===== src/rtl/cn_u_acc.sv =====
// Check-node min-sum accumulator: streams one row of v2c messages and reports min/second-min
// magnitudes, the min column, the sign parity and the degree one cycle after the last message.
module cn_u_acc #(
    parameter int MSG_WIDTH   = 6,
    parameter int COL_CNT_WID = 4
) (
    input  logic                   i_clk,
    input  logic                   i_rst_n,
    input  logic                   i_v2c_vld,
    input  logic [MSG_WIDTH-1:0]   i_v2c,
    input  logic [COL_CNT_WID-1:0] i_col_cnt,
    input  logic                   i_row_start,
    input  logic                   i_row_last,
    output logic                   o_vld,
    output logic [MSG_WIDTH-2:0]   o_v2c_abs_0,
    output logic [MSG_WIDTH-2:0]   o_v2c_abs_1,
    output logic [COL_CNT_WID-1:0] o_idx_0,
    output logic                   o_v2c_sign_tot,
    output logic [COL_CNT_WID-1:0] o_deg,
    output logic                   o_v2c_sign,
    output logic                   o_sign_vld,
    output logic                   o_err
);

    localparam int AW = MSG_WIDTH - 1;

    typedef enum logic {IDLE, ACC} state_t;

    state_t                 state_q, state_d;
    logic [AW-1:0]          min0_q, min0_d, min1_q, min1_d;
    logic [COL_CNT_WID-1:0] idx_q, idx_d, deg_q, deg_d;
    logic                   signTot_q, signTot_d;
    logic                   err_q, err_d;

    logic                   vld_q, signVld_q, sign_q;
    logic [AW-1:0]          outAbs0_q, outAbs1_q;
    logic [COL_CNT_WID-1:0] outIdx_q, outDeg_q;
    logic                   outSignTot_q;

    logic                   msgSign;
    logic [MSG_WIDTH-1:0]   negV;
    logic [AW-1:0]          msgAbs;
    logic                   accept;

    // The most negative input has no positive twin, so its magnitude saturates to all-ones.
    always_comb begin
        msgSign = i_v2c[MSG_WIDTH-1];
        negV    = -i_v2c;
        msgAbs  = i_v2c[AW-1:0];
        if (msgSign) begin
            if (negV[MSG_WIDTH-1]) begin
                msgAbs = '1;
            end else begin
                msgAbs = negV[AW-1:0];
            end
        end
    end

    assign accept = i_v2c_vld && (i_row_start || (state_q == ACC));

    always_comb begin
        state_d   = state_q;
        min0_d    = min0_q;
        min1_d    = min1_q;
        idx_d     = idx_q;
        deg_d     = deg_q;
        signTot_d = signTot_q;
        err_d     = err_q | (i_v2c_vld && (state_q == IDLE) && !i_row_start);
        if (accept) begin
            if (i_row_start) begin
                min0_d    = msgAbs;
                min1_d    = '1;
                idx_d     = i_col_cnt;
                deg_d     = COL_CNT_WID'(1);
                signTot_d = msgSign;
            end else begin
                // Strict compares keep the earliest column on ties; the duplicate becomes min1.
                if (msgAbs < min0_q) begin
                    min1_d = min0_q;
                    min0_d = msgAbs;
                    idx_d  = i_col_cnt;
                end else if (msgAbs < min1_q) begin
                    min1_d = msgAbs;
                end
                deg_d     = deg_q + COL_CNT_WID'(1);
                signTot_d = signTot_q ^ msgSign;
            end
            if (i_row_last) begin
                state_d = IDLE;
            end else if (i_row_start) begin
                state_d = ACC;
            end
        end
    end

    always_ff @(posedge i_clk or negedge i_rst_n) begin
        if (!i_rst_n) begin
            state_q      <= IDLE;
            min0_q       <= '0;
            min1_q       <= '0;
            idx_q        <= '0;
            deg_q        <= '0;
            signTot_q    <= 1'b0;
            err_q        <= 1'b0;
            vld_q        <= 1'b0;
            signVld_q    <= 1'b0;
            sign_q       <= 1'b0;
            outAbs0_q    <= '0;
            outAbs1_q    <= '0;
            outIdx_q     <= '0;
            outDeg_q     <= '0;
            outSignTot_q <= 1'b0;
        end else begin
            state_q   <= state_d;
            min0_q    <= min0_d;
            min1_q    <= min1_d;
            idx_q     <= idx_d;
            deg_q     <= deg_d;
            signTot_q <= signTot_d;
            err_q     <= err_d;
            signVld_q <= accept;
            vld_q     <= accept && i_row_last;
            if (accept) begin
                sign_q <= msgSign;
            end
            // Row results include the closing message and hold until the next row closes.
            if (accept && i_row_last) begin
                outAbs0_q    <= min0_d;
                outAbs1_q    <= min1_d;
                outIdx_q     <= idx_d;
                outDeg_q     <= deg_d;
                outSignTot_q <= signTot_d;
            end
        end
    end

    assign o_vld          = vld_q;
    assign o_v2c_abs_0    = outAbs0_q;
    assign o_v2c_abs_1    = outAbs1_q;
    assign o_idx_0        = outIdx_q;
    assign o_v2c_sign_tot = outSignTot_q;
    assign o_deg          = outDeg_q;
    assign o_v2c_sign     = sign_q;
    assign o_sign_vld     = signVld_q;
    assign o_err          = err_q;

endmodule


===== config.mk =====
export PLATFORM = ihp-sg13g2
export DESIGN_NAME = cn_u_acc
export DESIGN_NICKNAME = d
export VERILOG_FILES = /design/src/rtl/cn_u_acc.sv
export SDC_FILE = /design/constraint.sdc
export NUM_CORES = 1
export LEC_CHECK = 0
export BUFFER_PORTS_ARGS = -buffer_cell sg13g2_buf_2
export CORE_UTILIZATION = 55
export DETAILED_ROUTE_END_ITERATION = 10
export PLACE_DENSITY = 0.79
export REMOVE_ABC_BUFFERS = 1
export SYNTH_ARGS = -nofsm -noshare
export SYNTH_HDL_FRONTEND = slang
export SYNTH_SLANG_ARGS = --single-unit

===== constraint.sdc =====
create_clock -name i_clk -period 4.45 [get_ports i_clk]
set_input_delay 1.1125 -clock i_clk [delete_from_list [all_inputs] [get_ports i_clk]]
set_output_delay 1.1125 -clock i_clk [all_outputs]
set_load 0.01 [all_outputs]

==> results.tsv, run 1 <==
stage	metric	value	unit
synthesis	synthCells	227	
floorplan	taps	0	
floorplan	die_area	0.0148	mm^2
synthesis	ys_warn_count	1	
route	drtAntennaViolNets	0	
synthesis	ys_types	34	
synthesis	yosysMostFrequentCell	dfrbpq_1	
synthesis	yosysTopAreaCell	dfrbpq_1	
timing	period_needed	2.85	ns
finish	fillers	370	
timing	finalClockSkew	0.00487	ns
route	drcViolationCount	0	
floorplan	num_io_pins	38	
floorplan	die_x	122	um
route	post_drt_wl_per_cell	23.9	um
synthesis	avgSynthCellArea	18.2	um^2
timing	fin_tns_setup	0	ns
placed_design	place.gp.congestion	0.477	
worst_setup_path	reg2reg_slack	2.56	ns
synthesis	synthTopCellsByCount	dfrbpq_1 (43), nor2_1 (21), mux2_1 (19)	
synthesis	syn_area	0.00413	mm^2
route	routed_wl	6.81	mm
global_routing	grt_overflow	0	
cts	cts.sinks	43	
cts	cts_resized	0	
floorplan	initial_core_util	57.5	%
finish	drive_gt1_share	21.8	%
timing	grt_setup_unrepaired	false	
power_and_ir_drop	ir_drop	0.00370	V
timing	fin_crit_sh	63.9	%
synthesis	synth-seq-area-share	51.0	%
cts	cts_max_path_buffers	2	
timing	timing.slew.headroom	82.5	%
cts	clock-root-buffer	buf_4	
route	route.vias.total	1752	
floorplan	core-area	0.00719	mm^2
status	status	finished, final reports clean	
cts	cts_made_buffers	9	
route	drtIter0Drc	78	
floorplan	die_h	122	um
power_and_ir_drop	power_leakage	181	nW
synthesis	yosys.area.top_type_share	51.0	%
worst_setup_path	crit_type	in2reg	
finish	syn_to_final_growth	12.4	%
synthesis	synth_area_leaders	dfrbpq_1 (51%), mux2_1 (8.3%), a221oi_1 (3.9%)	
finish	final_util	64.6	%
worst_setup_path	crit_arrival	2.95	ns
worst_setup_path	cp_cell_sequence	buf_2 > buf_1 > inv_2 > o21ai_1 > nand2_2 > a221oi_1 > nor3_1 > nor3_2 > mux2_2 > mux2_1	
run	max_cap_viol_count	0	
worst_setup_path	cp-start-kind	primary input	
placed_design	dp_hpwl	5.37	mm
finish	num-nets-final	297	
cts	ctsHoldBuffers	0	
global_routing	grt_pass1_vias	1841	
timing	report.final.setup_viol	0	
min_path	min_path_type	reg2reg	
power_and_ir_drop	powerDensity	251	mW/mm^2
global_routing	grt_max_degree	9	
worst_setup_path	slowest_delay	0.38	ns
global_routing	grt_pass1_wl	11.3	mm
cts	cts_tree	done	
timing	drv_slew	0	
finish	antennaDiodeCount	0	
placed_design	portBuffers	37	
global_routing	grt_use_total	6.85	%
cts	clk_latency	0.22	ns
route	firstDrtPassIters	4	
worst_setup_path	crit_fanout	8	
timing	drv_fanout	0	
floorplan	rows	22	
cts	cts_setup_buffers	0	
route	viasPerCell	6.15	
worst_setup_path	cp-end-kind	flip-flop	
worst_setup_path	worst_path_max_delay_cell	nor3_2	
synthesis	synth-seq-cells	43	
global_routing	antenna_found_initial	0	
synthesis	synth_ff_type	dfrbpq_1	
worst_setup_path	worst_ep_required_time	4.56	ns
cts	path_clk_slew	0.04	ns
cts	cts_max_level	3	
timing	finalHoldViolCount	0	
timing	timing.fmax	351	MHz
timing	worst_slew_pin_slew	0.440	ns
[stage by stage]
stage | total power [mW] | hold WS, ns | worst slack, ns | cell area, um^2 | instances
final | 1.16 | 0.287 | 1.60 | 4640 | 285
after global placement | 1.01 | 0.281 | 1.46 | 4490 | 271
after global routing | 1.23 | 0.300 | 1.47 | 4640 | 285
after CTS | 1.17 | 0.294 | 1.61 | 4640 | 285
after detailed placement | 1.01 | 0.281 | 1.36 | 4490 | 271
after floorplan | 0.907 | 0.285 | 1.93 | 4060 | 222
[placed cells by master (no fill, tap or decap), drive strengths merged, types with 9 or more instances in the layout]
master,instances
buf,58
a21o,9
o21ai,15
a221oi,11
mux2,27
dfrbpq,43
and2,12
nand2,16
nor2b,9
inv,18
nor2,21
a21oi,15
[cell families (layout without fill, tap and decap cells)]
family / Yosys count / after routing / synth area share [%]
buffers and inverters: 18 / 76 / 3.43
XOR/XNOR: 4 / 4 / 1.41
AO/OA/AOI/OAI: 52 / 52 / 13.7
multiplexers: 27 / 27 / 12.2
flip-flops: 43 / 43 / 51.0
AND/OR/NAND/NOR: 83 / 83 / 18.2
[routing by layer]
metal / vias to the layer above / track usage [%] / wire length (um) / share of wire, %
Metal5: - / 0 / 0 / 0
Metal4: 0 / 0.129 / 177 / 2.6
Metal3: 25 / 10.4 / 3010 / 44
Metal2: 777 / 17.8 / 3620 / 53
Metal1: 950 / - / - / -
[sequential cells by signal, summed over array words and instances, names as in the netlist, 4 cells and up]
register / flops
o_deg: 4
min0_q: 5
deg_q: 4
idx_q: 4
o_v2c_abs_1: 5
min1_q: 5
o_idx_0: 4
o_v2c_abs_0: 5
[final cells by class]
class / count / area, um^2 / area share, %
flip-flops and latches: 43 / 2110 / 45.4
multi-input cells: 166 / 1880 / 40.6
inverters: 13 / 72.6 / 1.56
clock buffers: 9 / 131 / 2.81
repair buffers: 49 / 423 / 9.11
clock inverters: 5 / 27.2 / 0.586
[report_power, final]
part | internal [mW] | switching, mW
sequential | 0.677 | 0.0508
combinational | 0.148 | 0.128
clock | 0.0775 | 0.0810
total | 0.903 | 0.260
[path summary, 6_finish.rpt]
| path | cells after the start | start | to |
|---|---|---|---|
| setup / recovery | 10 | i_v2c[5] | o_idx_0[2]$_DFFE_PN0P_ |
| hold / removal | 1 | o_err$_DFF_PN0_ | o_err$_DFF_PN0_ |
| setup reg to reg | 8 | min0_q[0]$_DFF_PN0_ | o_idx_0[2]$_DFFE_PN0P_ |
| hold reg to reg | 1 | o_err$_DFF_PN0_ | o_err$_DFF_PN0_ |
| max in group asynchronous | 4 | i_rst_n | signTot_q$_DFF_PN0_ |
| min in group asynchronous | 1 | i_rst_n | o_v2c_abs_0[4]$_DFFE_PN0P_ |
[worst max-delay path: cells and delay by family]
| family | cells | cell delay, ns |
|---|---|---|
| mux | 2 | 0.39 |
| simple gates | 3 | 0.64 |
| buf+inv | 3 | 0.29 |
| compound gates | 2 | 0.52 |
Power figures use the tool's default switching activity.
==> inputs of run 2 (changes only) <==
--- a/config.mk
+++ b/config.mk
@@ -6,9 +6,9 @@
 export NUM_CORES = 1
 export LEC_CHECK = 0
 export BUFFER_PORTS_ARGS = -buffer_cell sg13g2_buf_2
-export CORE_UTILIZATION = 55
+export CORE_UTILIZATION = 51
 export DETAILED_ROUTE_END_ITERATION = 10
-export PLACE_DENSITY = 0.79
+export PLACE_DENSITY = 0.77
 export REMOVE_ABC_BUFFERS = 1
 export SYNTH_ARGS = -nofsm -noshare
 export SYNTH_HDL_FRONTEND = slang
==> constraint.sdc (replaced) <==
create_clock -name i_clk -period 2.6 [get_ports i_clk]
set_input_delay 0.65 -clock i_clk [delete_from_list [all_inputs] [get_ports i_clk]]
set_output_delay 0.65 -clock i_clk [all_outputs]
set_load 0.01 [all_outputs]
==> results.tsv, run 2 (synthesis gave the netlist of run 1 again) <==
stage	metric	value	unit
power_and_ir_drop	ir_drop	0.00576	V
finish	layout_commonest_cell	dfrbpq_1	
route	post_drt_wl_per_cell	24.6	um
route	routed_wl	7.10	mm
route	viasPerCell	6.23	
finish	multi_input_area	0.00188	mm^2
global_routing	grt_pass1_vias	1901	
power_and_ir_drop	p_seq_share	62.4	%
global_routing	antenna_found_initial	0	
power_and_ir_drop	powerDensity	428	mW/mm^2
worst_setup_path	critPathCapture	o_idx_0[3]$_DFFE_PN0P_	
worst_setup_path	cp-end-kind	flip-flop	
global_routing	grt.busiest_layer	Metal2	
cts	cts_resized	0	
power_and_ir_drop	p_clk_share	13.7	%
worst_setup_path	reg2reg_slack	0.89	ns
route	wl_metal3	3.19	mm
worst_setup_path	reg2reg_from	min0_q[0]$_DFF_PN0_	
worst_setup_path	crit_arrival	2.26	ns
route	drtIter0Drc	61	
floorplan	die_x	125	um
route	firstDrtPassIters	4	
finish	post-route-cell-area	0.00467	mm^2
cts	cts_setup_buffers	0	
global_routing	grt_use_total	6.60	%
worst_setup_path	r2r-end	o_idx_0[3]$_DFFE_PN0P_	
cts	clock-root-buffer	buf_4	
timing	timing.slew.headroom	86.0	%
finish	final_cell_mix	dfrbpq_1 (43), buf_2 (38), nor2_1 (21), mux2_1 (19), inv_1 (17)	
cts	cts_tree	done	
cts	cts_max_path_buffers	2	
timing	fin_crit_sh	82.8	%
floorplan	die_area	0.0156	mm^2
worst_setup_path	crit_type	in2reg	
timing	fin_tns_setup	0	ns
timing	drv_fanout	0	
power_and_ir_drop	power_leakage	220	nW
finish	final_util	60.1	%
worst_setup_path	worst_ep_required_time	2.71	ns
worst_setup_path	cp-start-kind	primary input	
route	wl_metal4	102	um
route	wl_metal2	3.80	mm
cts	path_clk_slew	0.04	ns
placed_design	portBuffers	37	
power_and_ir_drop	p_switching	0.452	mW
global_routing	grt_max_degree	9	
global_routing	grt.metal4_usage	0	%
worst_setup_path	reg2reg_depth	9	
floorplan	initial_core_util	53.2	%
cts	ctsHoldBuffers	0	
global_routing	grt_pass1_wl	11.5	mm
finish	num-nets-final	300	
floorplan	core-area	0.00776	mm^2
timing	drv_slew	0	
run	max_cap_viol_count	0	
global_routing	use_metal3	10.7	%
timing	period_needed	2.15	ns
power_and_ir_drop	switching_share	22.6	%
floorplan	rows	23	
status	status	finished, final reports clean	
min_path	worstHoldPathCells	1	
worst_setup_path	crit_start	i_v2c[0]	
placed_design	place.gp.congestion	0.477	
cts	cts_made_buffers	9	
route	drtAntennaViolNets	0	
finish	fillers	402	
route	route.vias.total	1793	
timing	grt_setup_unrepaired	false	
placed_design	dp_hpwl	5.57	mm
timing	finalHoldViolCount	0	
route	drcViolationCount	0	
worst_setup_path	crit_fanout	8	
finish	syn_to_final_growth	13.0	%
timing	report.final.setup_viol	0	
placed_design	place_area	0.00451	mm^2
power_and_ir_drop	p_comb_share	23.9	%
floorplan	num_io_pins	38	
cts	cts.sinks	43	
global_routing	use_metal2	16.4	%
power_and_ir_drop	internal_power	1.55	mW
timing	worst_slew_pin_slew	0.352	ns
global_routing	grt_overflow	0	
finish	regArea	0.00211	mm^2
floorplan	taps	0	
cts	cts_max_level	3	
timing	finalClockSkew	0.00368	ns
min_path	min_path_type	reg2reg	
floorplan	die_h	125	um
timing	timing.fmax	464	MHz
finish	drive_gt1_share	21.9	%
cts	clk_latency	0.23	ns
finish	antennaDiodeCount	0	
## run 2: layout make-up
class,instances,share of cell area [%]
sequential,43,45.1
clock inverter,5,0.583
clock buffer,9,2.80
multi-input combinational,166,40.4
inverter,13,1.56
timing repair buffer,52,9.56
## run 2: routing by layer
| metal | up-vias | share of wire (%) |
|---|---|---|
| Metal5 | - | 0 |
| Metal4 | 0 | 1.4 |
| Metal3 | 19 | 45 |
| Metal2 | 815 | 54 |
| Metal1 | 959 | - |
## run 2: metrics by stage
stage	total power [mW]	hold slack, ns	worst slack [ns]	cells
floorplan	1.55	0.285	0.538	222
global placement	1.72	0.275	0.280	274
detailed placement	1.74	0.276	0.217	274
CTS	2.01	0.288	0.469	288
global route	2.11	0.312	0.293	288
finish	2.00	0.289	0.446	288
## run 2: how the worst min path moves through the flow
stage                   startpoint                  end  slack [ns]
6_report           o_err$_DFF_PN0_      o_err$_DFF_PN0_        0.29
5_1_grt            o_err$_DFF_PN0_      o_err$_DFF_PN0_        0.31
4_1_cts            o_err$_DFF_PN0_      o_err$_DFF_PN0_        0.29
3_5_place_dp       o_err$_DFF_PN0_      o_err$_DFF_PN0_        0.28
3_3_place_gp       o_err$_DFF_PN0_      o_err$_DFF_PN0_        0.28
2_1_floorplan  signTot_q$_DFF_PN0_  signTot_q$_DFF_PN0_        0.29
## run 2: power groups by stage
stage          sequential, mW  clock [mW]  combinational (mW)
2_1_floorplan            1.25           0               0.298
3_3_place_gp             1.25           0               0.468
3_5_place_dp             1.26           0               0.485
4_1_cts                  1.25       0.280               0.484
5_1_grt                  1.27       0.310               0.530
6_report                 1.25       0.274               0.479
## run 2: critical path, stage by stage
cell and delay, ns:
buf_2 0.07, buf_1 0.12, or2_1 0.16, o21ai_1 0.13, a21oi_1 0.14, a221oi_1 0.27
nor3_1 0.12, nor3_2 0.09, buf_2 0.18, mux2_2 0.21, mux2_1 0.12
==> inputs of run 3 (changes only) <==
==> constraint.sdc (replaced) <==
create_clock -name i_clk -period 1.77 [get_ports i_clk]
set_input_delay 0.4425 -clock i_clk [delete_from_list [all_inputs] [get_ports i_clk]]
set_output_delay 0.4425 -clock i_clk [all_outputs]
set_load 0.01 [all_outputs]
==> results.tsv, run 3 (synthesis gave the netlist of run 1 again) <==
stage	metric	value	unit
timing	timing.fmax	581	MHz
worst_setup_path	crit_fanout	3	
timing	report.final.setup_viol	0	
cts	cts_max_level	3	
finish	layout_commonest_cell	buf_1	
timing	worst_slew_pin_slew	0.238	ns
floorplan	core-area	0.00776	mm^2
power_and_ir_drop	ir_drop	0.00483	V
finish	syn_to_final_growth	25.3	%
cts	cts_max_path_buffers	2	
finish	final_cell_mix	buf_1 (55), buf_2 (47), dfrbpq_1 (43), nor2_1 (19), mux2_1 (19)	
cts	clock-root-buffer	buf_4	
worst_setup_path	cp-start-kind	primary input	
cts	clk_latency	0.23	ns
timing	period_needed	1.72	ns
floorplan	taps	0	
finish	drive_gt1_share	24.3	%
placed_design	dp_slack	-0.190	ns
global_routing	grt_use_total	7.11	%
route	drtIter0Drc	111	
global_routing	grt_pass1_vias	2043	
min_path	min_path_type	reg2reg	
cts	cts_tree	done	
cts	path_clk_slew	0.05	ns
timing	fin_tns_setup	0	ns
timing	finalClockSkew	0.00593	ns
floorplan	initial_core_util	53.2	%
finish	antennaDiodeCount	0	
timing	timing.slew.headroom	90.5	%
timing	finalHoldViolCount	0	
route	post_drt_wl_per_cell	22.7	um
timing	drv_slew	0	
placed_design	dp_hpwl	6.12	mm
timing	drv_fanout	0	
global_routing	grt_max_degree	9	
cts	cts_made_buffers	9	
floorplan	die_x	125	um
finish	num-nets-final	353	
worst_setup_path	worst_ep_required_time	1.86	ns
route	viasPerCell	5.86	
worst_setup_path	cp-end-kind	flip-flop	
status	status	finished, final reports clean	
placed_design	place.gp.congestion	0.482	
floorplan	die_area	0.0156	mm^2
run	max_cap_viol_count	0	
route	route.vias.total	1997	
placed_design	portBuffers	37	
global_routing	antenna_found_initial	0	
worst_setup_path	crit_type	in2reg	
timing	grt_setup_unrepaired	true	
floorplan	rows	23	
route	routed_wl	7.73	mm
floorplan	die_h	125	um
global_routing	grt_overflow	0	
cts	cts.sinks	43	
route	drtAntennaViolNets	0	
route	firstDrtPassIters	4	
timing	fin_crit_sh	97.2	%
floorplan	num_io_pins	38	
route	drcViolationCount	0	
power_and_ir_drop	powerDensity	588	mW/mm^2
power_and_ir_drop	total_power	3.04	mW
power_and_ir_drop	power_leakage	192	nW
worst_setup_path	crit_arrival	1.81	ns
global_routing	grt_pass1_wl	12.4	mm
timing	timing.final.ws_setup	0.0491	ns
-- run 3: cell count changes in the layout (fill, tap and decap cells not counted), moves of 2 or more --
cell,change
buf_8,+2
nor2_1,-2
buf_2,+9
a21oi_2,+3
a21oi_1,-3
nor2_2,+2
buf_1,+41
-- run 3: cell type report --
cell class | count | area, um^2
Clock buffer | 9 | 131
Multi-Input combinational cell | 166 | 1920
Clock inverter | 5 | 27.2
Timing Repair Buffer | 105 | 918
Sequential cell | 43 | 2110
Fill cell | 400 | 2590
Inverter | 13 | 72.6
-- run 3: critical path, cell delays in order --
cell	delay, ns
buf_2	0.06
buf_2	0.09
nor2_2	0.07
o21ai_1	0.11
buf_1	0.09
a221oi_1	0.15
a21o_1	0.17
buf_1	0.08
o21ai_1	0.10
o21ai_1	0.07
mux2_1	0.20
a221oi_1	0.17
-- run 3: where the power goes --
group | switching, mW | internal [mW]
clock network | 0.213 | 0.195
logic | 0.356 | 0.445
registers | 0.131 | 1.70
total | 0.701 | 2.34
-- run 3: layer usage --
layer	track usage [%]	part of all wire (%)	routed length (um)
Metal5	0	0	0
Metal4	0	2.0	152
Metal3	10.6	42	3280
Metal2	18.9	56	4300
-- run 3: final timing paths --
| kind | startpoint | to | slack [ns] | cells past startpoint |
|---|---|---|---|---|
| worst max register to register | min0_q[0]$_DFF_PN0_ | o_v2c_abs_0[2]$_DFFE_PN0P_ | 0.16 | 9 |
| min in group asynchronous | i_rst_n | idx_q[1]$_DFF_PN0_ | 0.42 | 1 |
| worst min register to register | o_err$_DFF_PN0_ | o_err$_DFF_PN0_ | 0.29 | 1 |
| worst max-delay path | i_v2c[4] | min1_q[1]$_DFF_PN0_ | 0.05 | 12 |
| worst min-delay path | o_err$_DFF_PN0_ | o_err$_DFF_PN0_ | 0.29 | 1 |
| max in group asynchronous | i_rst_n | min0_q[0]$_DFF_PN0_ | 0.89 | 3 |
-- run 3: per-stage QoR --
stage,cell area [um^2],util [%],hold WS (ns),instances
6_report,5170,66.7,0.294,341
5_1_grt,5170,66.7,0.315,341
4_1_cts,5050,65.1,0.297,337
3_5_place_dp,4890,63.0,0.283,323
3_3_place_gp,4890,63.0,0.282,323
2_1_floorplan,4060,-,0.285,222
-- run 3: repair_timing --
action	CTS	global route
endpoints found under the setup margin	0	15
resized for setup	0	14
hold buffers	0	0
setup buffers	0	5
